<file path="src/rtl/sev_pkg.sv">
// Shared constants for the seven-segment capture path: glyphs, FSM states, ErrMask bit positions.
package sev_pkg;

  // Active-low glyphs, bit6=g ... bit0=a
  localparam logic [6:0] SEG_0     = 7'b1000000;
  localparam logic [6:0] SEG_1     = 7'b1111001;
  localparam logic [6:0] SEG_2     = 7'b0100100;
  localparam logic [6:0] SEG_3     = 7'b0110000;
  localparam logic [6:0] SEG_4     = 7'b0011001;
  localparam logic [6:0] SEG_5     = 7'b0010010;
  localparam logic [6:0] SEG_6     = 7'b0000010;
  localparam logic [6:0] SEG_7     = 7'b1111000;
  localparam logic [6:0] SEG_8     = 7'b0000000;
  localparam logic [6:0] SEG_BLANK = 7'b1111111;
  localparam logic [6:0] SEG_MINUS = 7'b0111111;

  typedef enum logic [1:0] {
    ST_SETTLE,
    ST_HOLD,
    ST_WAIT_CHANGE
  } state_t;

  localparam int ERR_A = 2;
  localparam int ERR_B = 1;
  localparam int ERR_S = 0;

endpackage

</file>
<file path="src/rtl/sev_pair_decode.sv">
// Decodes one sign/digit pair of active-low glyphs into a signed 4-bit value plus an illegal flag.
module sev_pair_decode
  import sev_pkg::*;
(
  input  logic [6:0] left,
  input  logic [6:0] right,
  output logic [3:0] value,
  output logic       illegal
);

  logic [3:0] mag;
  logic       known;

  always_comb begin
    mag   = 4'd0;
    known = 1'b1;
    case (right)
      SEG_0:   mag = 4'd0;
      SEG_1:   mag = 4'd1;
      SEG_2:   mag = 4'd2;
      SEG_3:   mag = 4'd3;
      SEG_4:   mag = 4'd4;
      SEG_5:   mag = 4'd5;
      SEG_6:   mag = 4'd6;
      SEG_7:   mag = 4'd7;
      SEG_8:   mag = 4'd8;
      default: known = 1'b0;
    endcase
  end

  // Blank+8 and minus+0 have no 4-bit two's-complement meaning, so they are illegal
  always_comb begin
    value   = 4'd0;
    illegal = 1'b1;
    if (known) begin
      if (left == SEG_BLANK && mag != 4'd8) begin
        value   = mag;
        illegal = 1'b0;
      end else if (left == SEG_MINUS && mag != 4'd0) begin
        value   = ~mag + 4'd1;
        illegal = 1'b0;
      end
    end
  end

endmodule

</file>
<file path="src/rtl/sev_seg_capture.sv">
// Stability-filtered capture of the six display digits into A/B/S with Valid/Ready handshake.
// Optional arithmetic self-check of the displayed operation is enabled by SEV_SELFCHECK_EN.
module sev_seg_capture
  import sev_pkg::*;
#(
  parameter int STABLE_CYCLES = 4
) (
  input  logic       Clock,
  input  logic       Reset,
  input  logic [6:0] Hex5,
  input  logic [6:0] Hex4,
  input  logic [6:0] Hex3,
  input  logic [6:0] Hex2,
  input  logic [6:0] Hex1,
  input  logic [6:0] Hex0,
  input  logic       AddSub,
  input  logic       Ready,
  output logic [3:0] A,
  output logic [3:0] B,
  output logic [3:0] S,
  output logic       Valid,
  output logic       Err,
  output logic [2:0] ErrMask,
  output logic       Mismatch,
  output logic       Ovr
);

  // state          | meaning
  // ST_SETTLE      | waiting for Cnt to reach STABLE_CYCLES, then capture
  // ST_HOLD        | set presented with Valid=1, waiting for Ready
  // ST_WAIT_CHANGE | set consumed, waiting for HexQ to differ from Snap

  localparam int CNT_W = $clog2(STABLE_CYCLES + 1);
`ifdef SEV_SELFCHECK_EN
  localparam int HQ_W = 43;
`else
  localparam int HQ_W = 42;
`endif

  logic [HQ_W-1:0]  hex_in, hex_q, hex_prev, snap;
  logic [CNT_W-1:0] cnt;
  state_t           state, state_nxt;
  logic             do_capture, do_accept;
  logic [3:0]       dec_a, dec_b, dec_s;
  logic             ill_a, ill_b, ill_s;
  logic [2:0]       mask_c;
  logic [3:0]       a_r, b_r, s_r;
  logic [2:0]       mask_r;
  logic             valid_r, err_r;

`ifdef SEV_SELFCHECK_EN
  assign hex_in = {AddSub, Hex5, Hex4, Hex3, Hex2, Hex1, Hex0};
`else
  assign hex_in = {Hex5, Hex4, Hex3, Hex2, Hex1, Hex0};
  logic unused_addsub;
  assign unused_addsub = AddSub;
`endif

  always_ff @(posedge Clock) begin
    if (Reset) begin
      hex_q    <= '1;
      hex_prev <= '1;
      cnt      <= '0;
    end else begin
      hex_q    <= hex_in;
      hex_prev <= hex_q;
      if (hex_q != hex_prev)
        cnt <= '0;
      else if (cnt != CNT_W'(STABLE_CYCLES))
        cnt <= cnt + 1'b1;
    end
  end

  sev_pair_decode u_dec_a (.left(hex_q[41:35]), .right(hex_q[34:28]), .value(dec_a), .illegal(ill_a));
  sev_pair_decode u_dec_b (.left(hex_q[27:21]), .right(hex_q[20:14]), .value(dec_b), .illegal(ill_b));
  sev_pair_decode u_dec_s (.left(hex_q[13:7]),  .right(hex_q[6:0]),   .value(dec_s), .illegal(ill_s));

  always_comb begin
    mask_c        = 3'b000;
    mask_c[ERR_A] = ill_a;
    mask_c[ERR_B] = ill_b;
    mask_c[ERR_S] = ill_s;
  end

  always_ff @(posedge Clock) begin
    if (Reset)
      state <= ST_SETTLE;
    else
      state <= state_nxt;
  end

  always_comb begin
    state_nxt  = state;
    do_capture = 1'b0;
    do_accept  = 1'b0;
    case (state)
      ST_SETTLE: begin
        if (cnt == CNT_W'(STABLE_CYCLES)) begin
          do_capture = 1'b1;
          state_nxt  = ST_HOLD;
        end
      end
      ST_HOLD: begin
        if (Ready) begin
          do_accept = 1'b1;
          state_nxt = ST_WAIT_CHANGE;
        end
      end
      ST_WAIT_CHANGE: begin
        if (hex_q != snap)
          state_nxt = ST_SETTLE;
      end
      default: state_nxt = ST_SETTLE;
    endcase
  end

  always_ff @(posedge Clock) begin
    if (Reset) begin
      snap    <= '1;
      a_r     <= 4'd0;
      b_r     <= 4'd0;
      s_r     <= 4'd0;
      mask_r  <= 3'b000;
      err_r   <= 1'b0;
      valid_r <= 1'b0;
    end else if (do_capture) begin
      snap    <= hex_q;
      a_r     <= dec_a;
      b_r     <= dec_b;
      s_r     <= dec_s;
      mask_r  <= mask_c;
      err_r   <= |mask_c;
      valid_r <= 1'b1;
    end else if (do_accept) begin
      valid_r <= 1'b0;
    end
  end

`ifdef SEV_SELFCHECK_EN
  logic [3:0] b_op, e_sum;
  logic       mism_c, ovr_c, mism_r, ovr_r;

  // Subtract is A + ~B + 1; overflow when operand signs agree but the result sign differs
  always_comb begin
    b_op   = dec_b ^ {4{hex_q[42]}};
    e_sum  = dec_a + b_op + {3'b000, hex_q[42]};
    ovr_c  = (dec_a[3] == b_op[3]) && (e_sum[3] != dec_a[3]);
    mism_c = (e_sum != dec_s);
  end

  always_ff @(posedge Clock) begin
    if (Reset) begin
      mism_r <= 1'b0;
      ovr_r  <= 1'b0;
    end else if (do_capture) begin
      mism_r <= mism_c & ~(|mask_c);
      ovr_r  <= ovr_c  & ~(|mask_c);
    end
  end

  assign Mismatch = mism_r;
  assign Ovr      = ovr_r;
`else
  assign Mismatch = 1'b0;
  assign Ovr      = 1'b0;
`endif

  assign A       = a_r;
  assign B       = b_r;
  assign S       = s_r;
  assign ErrMask = mask_r;
  assign Err     = err_r;
  assign Valid   = valid_r;

endmodule

</file>
<file path="config.mk">
export PLATFORM = ihp-sg13g2
export DESIGN_NAME = sev_seg_capture
export DESIGN_NICKNAME = d
export VERILOG_FILES = /design/src/rtl/sev_pkg.sv /design/src/rtl/sev_pair_decode.sv /design/src/rtl/sev_seg_capture.sv
export SDC_FILE = /design/constraint.sdc
export NUM_CORES = 1
export LEC_CHECK = 0
export BUFFER_PORTS_ARGS = -buffer_cell sg13g2_buf_2
export CAP_MARGIN = 30
export CORE_AREA = 18 18 166 169
export DETAILED_ROUTE_END_ITERATION = 8
export DIE_AREA = 0 0 184 187
export GPL_TIMING_DRIVEN = 0
export MAX_ROUTING_LAYER = Metal4
export PLACE_DENSITY = 0.95
export RECOVER_POWER = 25
export SLEW_MARGIN = 20
export SYNTH_ARGS = -nofsm -noshare
export SYNTH_HDL_FRONTEND = slang
export SYNTH_SLANG_ARGS = --single-unit
</file>
<file path="constraint.sdc">
create_clock -name Clock -period 2.3 [get_ports Clock]
set_clock_uncertainty 0.15 [all_clocks]
set_input_delay 0.345 -clock Clock [delete_from_list [all_inputs] [get_ports Clock]]
set_output_delay 0.345 -clock Clock [all_outputs]
set_load 0.01 [all_outputs]
</file>
==> impl_metrics.ini, run 1 <==
[status]
status = finished with violations
violations = max-fanout violations

[timing]
slew_headroom_pct = 86.7
tns_ps = 0
rsz0062_at_grt = no
final_max_slew_viol_count = 0
fmax_mhz = 459
setup_violations = 0
hold_violations = 0
fanout_violations = 1
fin_crit_sh_pct = 94.7
period_needed_ps = 2180
worst_pin_slew_ps = 334

[critical_path]
end_kind = register
crit_family = buffers and inverters
path_buf_inv = 5
worstSetupStartpointType = register
crit_required_ps = 2390
worstPathCellList = nand2b_2 > nor4_2 > buf_2 > buf_8 > buf_1 > buf_2 > buf_1 > nand4_1 > a21oi_1
cp_slowest_cell = nand4_1
critical_path.max_fanout = 8
slowest_delay_ps = 290
critPathArrivalTime_ps = 2270
worstSetupPathType = register to register

[layout]
n_antenna_cell = 0
multi_input_comb_area_sq_um = 5580
syn_to_final_growth_pct = 30.7
finalNetCount = 1112
seq_area_sq_um = 7250
layout-drive-gt1-share_pct = 15.5
final_util_pct = 82.8
fillCellCount = 655

[placed_design]
dp_hpwl_mm = 20.7
finalWeightedCongestion = 0.642
portBuffers = 61

[synthesis]
synth_top_area_cell = dfrbpq_1
synth_comb_area_leader = simple AND/OR/NAND/NOR gates
synth_mux_area_share_pct = 4.48
synth_compound_area_share_pct = 4.43
synthSimpleGateAreaFrac_pct = 21.9
yosysMostFrequentCell = dfrbpq_1
synthDistinctLibCells = 39
yosysTopAreaCellShare_pct = 52.6
yosysWarnings = 1
syn_avg_cell_area_sq_um = 19.2
syn_area_sq_um = 13800
yosys_register_bits = 148
synth_xor_area_share_pct = 9.70
syn_inst = 717
synth.yosys.seq_area_share_pct = 52.6
yosys-top-cells-count = dfrbpq_1 (148), or2_1 (130), xnor2_1 (52), xor2_1 (40), mux2_1 (34)
synthTopCellsByArea = dfrbpq_1 (53%), or2_1 (8.6%), xnor2_1 (5.5%)
synth_ff_type = dfrbpq_1

[clocking]
cts_made_buffers = 49
cts_tree = built
htree_levels = 5
cts.sinks = 148
clock_tree.root_cell = buf_8
clk_pin_slew_ps = 30
cts_resized = 0
clock_latency_ps = 380
clockBufferDepth = 3
postCtsSetupBuffers = 0
cts_hold_buf = 41

[global_routing]
track_usage_pct = 19.6
grt_pass1_wl_mm = 53.1
grt_start_max_net_pins = 17
antenna_found_initial = 0
grt.overflow.total = 0
grt_pass1_vias = 6789

[drt]
drt_wl_total_mm = 35.5
wl_metal3_mm = 13.9
drtIter0Drc = 742
routed_via_density = 6.42
routedWlPerCell_microns = 33.0
wl_metal2_mm = 17.0
drtPass1Iterations = 5
vias = 6913
wl_metal4_mm = 4.66
postRouteAntennaNets = 0
drc = 0

[power]
p_leak_nw = 415
powerDensity_nw_per_um2 = 380
ir_drop_v = 0.00400

[job]
cap_viol_max_count = 0

[die]
core-area_sq_um = 21700
die_x_microns = 184
ios = 65
rows = 39
die_y_microns = 187
start_util_pct = 63.4
nWellTaps = 0
dieArea_sq_um = 34400

[worst_hold_path]
min_path_type = input port to register
## final cells by class
cell class	instances	share of cell area, %
inverters	14	0.423
clock buffers	49	8.36
repair buffers	150	8.77
clock inverters	12	0.363
tie cells	150	6.05
plain buffers	54	4.71
flip-flops and latches	148	40.3
multi-input cells	499	31.0
## cell usage in the layout (no fill, tap or decap), drive strengths merged, types with 12 or more instances in the layout
cell type / Yosys / final
nor2: 30 / 30
nor3: 24 / 24
nor2b: 12 / 12
buf: 54 / 211
dfrbpq: 148 / 148
nor4: 27 / 27
nand4: 28 / 28
nand2: 26 / 26
xnor2: 52 / 52
mux2: 34 / 34
inv: 14 / 26
or2: 131 / 131
a21oi: 31 / 31
tiehi: 1 / 148
nand2b: 13 / 13
dlygate4sd3: 0 / 42
xor2: 40 / 40
o21ai: 19 / 19
## flip-flops by register name, summed over array words and instances (netlist names)
signal,flops
hex_prev,42
hex_q,42
snap,42
A,4
B,4
S,4
ErrMask,3
cnt,3
state,2
Err,1
Valid,1
## cells by family (layout without fill, tap and decap cells)
group           Yosys count  in the layout
buf+inv                  68            279
flops                   148            148
xor+xnor                 92             92
mux                      34             34
other cells               2            150
simple gates            311            311
compound gates           62             62
## routing by layer
metal | global-route usage [%] | share of wire, %
Metal2 | 37.0 | 48
Metal3 | 19.0 | 39
Metal4 | 2.89 | 13
Metal5 | - | 0
## power by group
group	total [mW]	internal, mW	switching, mW
Clock	3.06	2.08	0.982
Combinational	0.418	0.193	0.225
Sequential	3.35	3.31	0.0392
## worst paths after layout
path	from	end	slack, ps	depth (start not counted)
max	cnt[1]$_SDFFE_PP0P_	S[2]$_SDFFE_PP0P_	120	9
min	Ready	state[1]$_SDFFE_PP0P_	40	3
max reg2reg	cnt[1]$_SDFFE_PP0P_	S[2]$_SDFFE_PP0P_	120	9
min reg2reg	A[2]$_SDFFE_PP0P_	A[2]$_SDFFE_PP0P_	150	2
## stage by stage
step / total power, mW / hold slack, ps / setup WS (ps) / std cells / area, sq um
after floorplan: 3.59 / 147 / 1030 / 865 / 14800
after global placement: 3.67 / 133 / 699 / 926 / 15400
after detailed placement: 3.70 / 137 / 364 / 973 / 15700
after CTS: 6.75 / 4.02 / 308 / 1075 / 18000
after global routing: 6.97 / 20.4 / 104 / 1076 / 18000
final: 6.83 / 38.0 / 122 / 1076 / 18000
## tightest hold or removal path, cell delays in order
cell      delay (ps)
buf_2             60
nand3b_1          40
a21oi_1           60
No activity file was read; power rests on OpenSTA's default activity.
==> inputs of run 2 (changes only) <==
--- a/config.mk
+++ b/config.mk
@@ -5,14 +5,15 @@
 export SDC_FILE = /design/constraint.sdc
 export NUM_CORES = 1
 export LEC_CHECK = 0
+export ABC_AREA = 1
 export BUFFER_PORTS_ARGS = -buffer_cell sg13g2_buf_2
 export CAP_MARGIN = 30
-export CORE_AREA = 18 18 166 169
+export CORE_AREA = 18 18 181 184
 export DETAILED_ROUTE_END_ITERATION = 8
-export DIE_AREA = 0 0 184 187
+export DIE_AREA = 0 0 199 202
 export GPL_TIMING_DRIVEN = 0
 export MAX_ROUTING_LAYER = Metal4
-export PLACE_DENSITY = 0.95
+export PLACE_DENSITY = 0.8
 export RECOVER_POWER = 25
 export SLEW_MARGIN = 20
 export SYNTH_ARGS = -nofsm -noshare
==> impl_metrics.ini, run 2 <==
[drt]
postRouteAntennaNets = 0
drc = 0
routed_via_density = 5.40
vias = 6118
drtPass1Iterations = 4
drtIter0Drc = 384
routedWlPerCell_microns = 24.3
drt_wl_total_mm = 27.5

[die]
dieArea_sq_um = 40200
ios = 65
nWellTaps = 0
core-area_sq_um = 26400
rows = 43
die_x_microns = 199
start_util_pct = 49.4
die_y_microns = 202

[layout]
n_antenna_cell = 0
final_cell_mix = dfrbpq_1 (148), tiehi (148), nand2_1 (123), inv_1 (108), nor2_1 (64)
finalNetCount = 1168
syn_to_final_growth_pct = 30.8
reg_top3 = hex_prev x42, hex_q x42, snap x42
final_util_pct = 64.6
fin_cells = 1132
layout-drive-gt1-share_pct = 13.7

[synthesis]
yosysMostFrequentCell = dfrbpq_1
synth.yosys.seq_area_share_pct = 55.5
syn_inst = 797
synth_top_area_cell = dfrbpq_1
synthDistinctLibCells = 36
syn_area_sq_um = 13100
yosys_register_bits = 148
syn_avg_cell_area_sq_um = 16.4
synthTopCellsByArea = dfrbpq_1 (56%), nand2_1 (6.8%), a22oi_1 (4.6%)
yosysTopAreaCellShare_pct = 55.5
yosys-top-cells-count = dfrbpq_1 (148), nand2_1 (122), inv_1 (95), nor2_1 (64), nand2b_1 (63)
synth_ff_type = dfrbpq_1
yosysWarnings = 1

[placed_design]
dp_hpwl_mm = 21.1
dpl.cell_count = 1028
portBuffers = 60
finalWeightedCongestion = 0.605

[timing]
final_max_slew_viol_count = 0
rsz0062_at_grt = no
worst_pin_slew_ps = 286
slew_headroom_pct = 88.6
period_needed_ps = 2050
holdWs_ps = 40.0
fmax_mhz = 487
tns_ps = 0
setup_violations = 0
fin_crit_sh_pct = 89.3
fanout_violations = 1
hold_violations = 0

[power]
p_leak_nw = 707
ir_drop_v = 0.00504
powerDensity_nw_per_um2 = 391

[clocking]
cts_tree = built
clockBufferDepth = 3
clock_latency_ps = 370
cts.sinks = 148
postCtsSetupBuffers = 0
clk_pin_slew_ps = 30
clock_tree.root_cell = buf_8
cts_made_buffers = 49
htree_levels = 5

[critical_path]
crit_end = cnt[1]$_SDFFE_PP0P_
path_common_cell = buf_1
path_buf_inv = 5
critical_path.max_fanout = 8
critPathArrivalTime_ps = 2130
worstPathCellList = dlygate4sd3_1 > buf_1 > buf_1 > inv_4 > buf_1 > o21ai_1 > nor4_1 > nand2_1 > nor2_1 > nand3_1 > nor2_1
r2r_start = cnt[0]$_SDFFE_PP0P_
cp_num_cells = 11
slowest_delay_ps = 350
reg2regPathDepth = 10
startpoint = Reset
worstSetupStartpointType = input port
crit_family = buffers and inverters
cp_slowest_cell = dlygate4sd3_1
worstSetupPathType = input port to register
end_kind = register
crit_required_ps = 2370
r2r-end = snap[13]$_SDFFE_PP1P_
reg2reg_slack_ps = 370

[status]
violations = max-fanout violations
status = finished with violations

[worst_hold_path]
hold_depth = 3
min_path_type = input port to register

[global_routing]
grt_start_max_net_pins = 17
grt.overflow.total = 0
grt_pass1_wl_mm = 42.5
track_usage_pct = 12.8
antenna_found_initial = 0
grt_pass1_vias = 6243

[job]
cap_viol_max_count = 0
[run 2: cell type report]
type / instances / area [sq um]
buffer: 33 / 454
fill: 1317 / 9370
multi-input combinational: 503 / 4690
inverter: 111 / 639
tie: 150 / 1090
timing repair buffer: 126 / 1380
clock buffer: 49 / 1500
sequential: 148 / 7250
clock inverter: 12 / 65.3
[run 2: how the worst min path moves through the flow]
stage | startpoint | end | slack, ps
floorplan | snap[13]$_SDFFE_PP1P_ | snap[13]$_SDFFE_PP1P_ | 130
global placement | B[3]$_SDFFE_PP0P_ | B[3]$_SDFFE_PP0P_ | 130
detailed placement | S[3]$_SDFFE_PP0P_ | S[3]$_SDFFE_PP0P_ | 130
CTS | Ready | state[0]$_SDFFE_PP0P_ | 8
global route | Ready | state[0]$_SDFFE_PP0P_ | 7
finish | Ready | state[0]$_SDFFE_PP0P_ | 40
[run 2: logic make-up (layout without fill, tap and decap cells)]
kind of cell    after synthesis  count (layout)  share of synthesized area, %
simple gates                364             364                          23.9
flops                       148             148                          55.5
buf+inv                     144             331                          8.39
compound gates              105             105                          8.32
xor+xnor                     34              34                          3.78
other cells                   2             150                         0.111
[run 2: timing repair]
action / CTS / global route
hold buffers: 43 / 0
gates resized for setup: 0 / 0
hold endpoints to repair: 43 / 0
setup endpoints to repair: 0 / 0
[run 2: metal layers]
metal   up-vias  wire, microns  GRT usage, %
Metal5        -              0             -
Metal4        0           1010         0.172
Metal3      172          11700          14.3
Metal2     2731          14800          23.5
Metal1     3215              -             -
[run 2: worst register-to-register path, stage delays in order (launching register included)]
cell      delay [ps]
dfrbpq_1         190
nor2_1            90
and2_1           120
nand2_1          200
inv_1            270
nor2_1            80
buf_4             90
buf_1            160
buf_4            120
buf_1            170
a22oi_1          140
[run 2: through the flow]
stage	power, mW	instance area, sq um	setup slack (ps)
floorplan	3.55	14100	1040
global placement	3.64	14700	686
detailed placement	3.65	14800	311
CTS	6.69	17100	290
global route	6.86	17100	136
finish	6.68	17100	245
[run 2: where the power goes]
| group | internal, mW | total (mW) | switching (mW) |
|---|---|---|---|
| combinational | 0.153 | 0.339 | 0.186 |
| clock | 2.08 | 3.00 | 0.920 |
| sequential | 3.31 | 3.35 | 0.0342 |
==> inputs of run 3 (changes only) <==
--- a/config.mk
+++ b/config.mk
@@ -5,12 +5,12 @@
 export SDC_FILE = /design/constraint.sdc
 export NUM_CORES = 1
 export LEC_CHECK = 0
-export ABC_AREA = 1
+export ABC_AREA = 0
 export BUFFER_PORTS_ARGS = -buffer_cell sg13g2_buf_2
 export CAP_MARGIN = 30
-export CORE_AREA = 18 18 181 184
+export CORE_AREA = 18 18 185 188
 export DETAILED_ROUTE_END_ITERATION = 8
-export DIE_AREA = 0 0 199 202
+export DIE_AREA = 0 0 203 206
 export GPL_TIMING_DRIVEN = 0
 export MAX_ROUTING_LAYER = Metal4
 export PLACE_DENSITY = 0.8
==> impl_metrics.ini, run 3 (synthesis results as in run 1) <==
[drt]
postRouteAntennaNets = 0
drc = 0
routed_via_density = 5.42
drtPass1Iterations = 5
drtIter0Drc = 327
vias = 5842
routedWlPerCell_microns = 25.6
drt_wl_total_mm = 27.6

[critical_path]
slowest_delay_ps = 330
worstPathCellList = nand2b_2 > nor4_2 > buf_2 > buf_8 > buf_1 > buf_2 > buf_1 > nand4_1 > a21oi_1
r2r_start = cnt[1]$_SDFFE_PP0P_
reg2regPathDepth = 9
crit_required_ps = 2380
critical_path.max_fanout = 8
worstSetupPathType = register to register
cp_slowest_cell = nand4_1
critPathArrivalTime_ps = 2160
reg2reg_slack_ps = 230
end_kind = register
r2r-end = S[0]$_SDFFE_PP0P_
worstSetupStartpointType = register

[power]
clock_power_share_pct = 44.4
p_seq_share_pct = 49.8
powerDensity_nw_per_um2 = 373
p_leak_nw = 750
ir_drop_v = 0.00396
p_sw_share_pct = 16.9
combPwrFrac_pct = 5.7
intPower_mw = 5.58
p_switching_mw = 1.13

[die]
rows = 44
die_x_microns = 203
start_util_pct = 49.7
ios = 65
core-area_sq_um = 27700
nWellTaps = 0
dieArea_sq_um = 41800
die_y_microns = 206

[layout]
reg_top3 = hex_prev x42, hex_q x42, snap x42
layout-drive-gt1-share_pct = 15.5
final_cell_mix = dfrbpq_1 (148), tiehi (148), or2_1 (130), buf_2 (70), buf_1 (67)
syn_to_final_growth_pct = 30.8
finalNetCount = 1113
fillCellCount = 1301
n_antenna_cell = 0

[timing]
period_needed_ps = 2070
rsz0062_at_grt = no
slew_headroom_pct = 87.5
hold_violations = 0
tns_ps = 0
worst_pin_slew_ps = 314
setup_violations = 0
fin_ws_ps = 228
final_max_slew_viol_count = 0
fmax_mhz = 483
fanout_violations = 1
fin_crit_sh_pct = 90.1
holdWs_ps = 142

[worst_hold_path]
hold_start = B[2]$_SDFFE_PP0P_
holdPathEnd = B[2]$_SDFFE_PP0P_
hold_depth = 2
min_path_type = register to register

[global_routing]
grt_start_max_net_pins = 17
top_usage_layer = Metal2
grt_use_metal4_pct = 0.626
grt_pass1_wl_mm = 42.8
antenna_found_initial = 0
metal2_usage_pct = 23.5
use_metal3_pct = 13.7
track_usage_pct = 12.7
grt.overflow.total = 0
grt_pass1_vias = 6132

[clocking]
htree_levels = 5
clk_pin_slew_ps = 20
clock_latency_ps = 370
cts.sinks = 148
cts_made_buffers = 49
cts_resized = 0
clockBufferDepth = 3
clock_tree.root_cell = buf_8
cts_tree = built

[placed_design]
dp_hpwl_mm = 21.1
dp_slack_ps = 227
portBuffers = 61
finalWeightedCongestion = 0.601

[status]
violations = max-fanout violations
status = finished with violations

[job]
cap_viol_max_count = 0
-- run 3: changes by cell type in the layout (fill, tap and decap cells not counted), moves of 36 or more --
cell / previous run / this run
xnor2_1: 11 / 52
nand2b_1: 63 / 10
a22oi_1: 55 / 4
or2_1: 2 / 130
inv_1: 108 / 26
nand2_1: 123 / 26
nor2_1: 64 / 28
-- run 3: final cells by class --
class	count	area (sq um)	share of cell area [%]
Sequential cell	148	7250	40.3
Multi-Input combinational cell	499	5580	31.0
Timing Repair Buffer	151	1590	8.85
Clock buffer	49	1500	8.35
Tie cell	150	1090	6.04
Buffer	54	847	4.70
Inverter	14	76.2	0.423
Clock inverter	12	65.3	0.363
-- run 3: power by group through the flow --
| stage | logic [mW] | clock network (mW) | registers, mW |
|---|---|---|---|
| 3_3_place_gp | 0.310 | 0 | 3.37 |
| 6_report | 0.384 | 2.99 | 3.35 |
| 4_1_cts | 0.379 | 3.01 | 3.35 |
| 5_1_grt | 0.420 | 3.13 | 3.35 |
| 3_5_place_dp | 0.332 | 0 | 3.37 |
| 2_1_floorplan | 0.229 | 0 | 3.36 |
-- run 3: layer usage --
| layer | part of all wire (%) | routed length, microns |
|---|---|---|
| Metal4 | 4.9 | 1360 |
| Metal5 | 0 | 0 |
| Metal2 | 52 | 14500 |
| Metal3 | 43 | 11800 |
-- run 3: critical path, delay by kind of cell (launching register included) --
kind                   cells  cell delay (ps)
AOI/OAI and AO/OA          1              130
DFF                        1              190
buffers and inverters      5              880
and+or+nand+nor            3              590
-- run 3: metrics by stage --
step / total power, mW / area (sq um) / utilization [%] / cells
after floorplan: 3.59 / 14800 / - / 865
after global placement: 3.68 / 15400 / 55.6 / 926
after detailed placement: 3.70 / 15700 / 56.8 / 973
after CTS: 6.74 / 18000 / 65.0 / 1077
after global routing: 6.90 / 18000 / 65.0 / 1077
final: 6.72 / 18000 / 65.0 / 1077
-- run 3: worst max path at each step --
stage / start / to / cells past startpoint
6_report: cnt[1]$_SDFFE_PP0P_ / S[0]$_SDFFE_PP0P_ / 9
5_1_grt: cnt[1]$_SDFFE_PP0P_ / S[0]$_SDFFE_PP0P_ / 9
4_1_cts: cnt[1]$_SDFFE_PP0P_ / S[0]$_SDFFE_PP0P_ / 9
3_5_place_dp: cnt[1]$_SDFFE_PP0P_ / S[0]$_SDFFE_PP0P_ / 9
3_3_place_gp: hex_q[0]$_SDFF_PP1_ / state[1]$_SDFFE_PP0P_ / 7
2_1_floorplan: hex_q[0]$_SDFF_PP1_ / state[1]$_SDFFE_PP0P_ / 7
-- run 3: what timing repair did --
action                                 in CTS  in global routing
hold buffers                               43                  0
setup endpoints to repair                   0                  0
endpoints found under the hold margin      43                  0
setup buffers                               0                  0
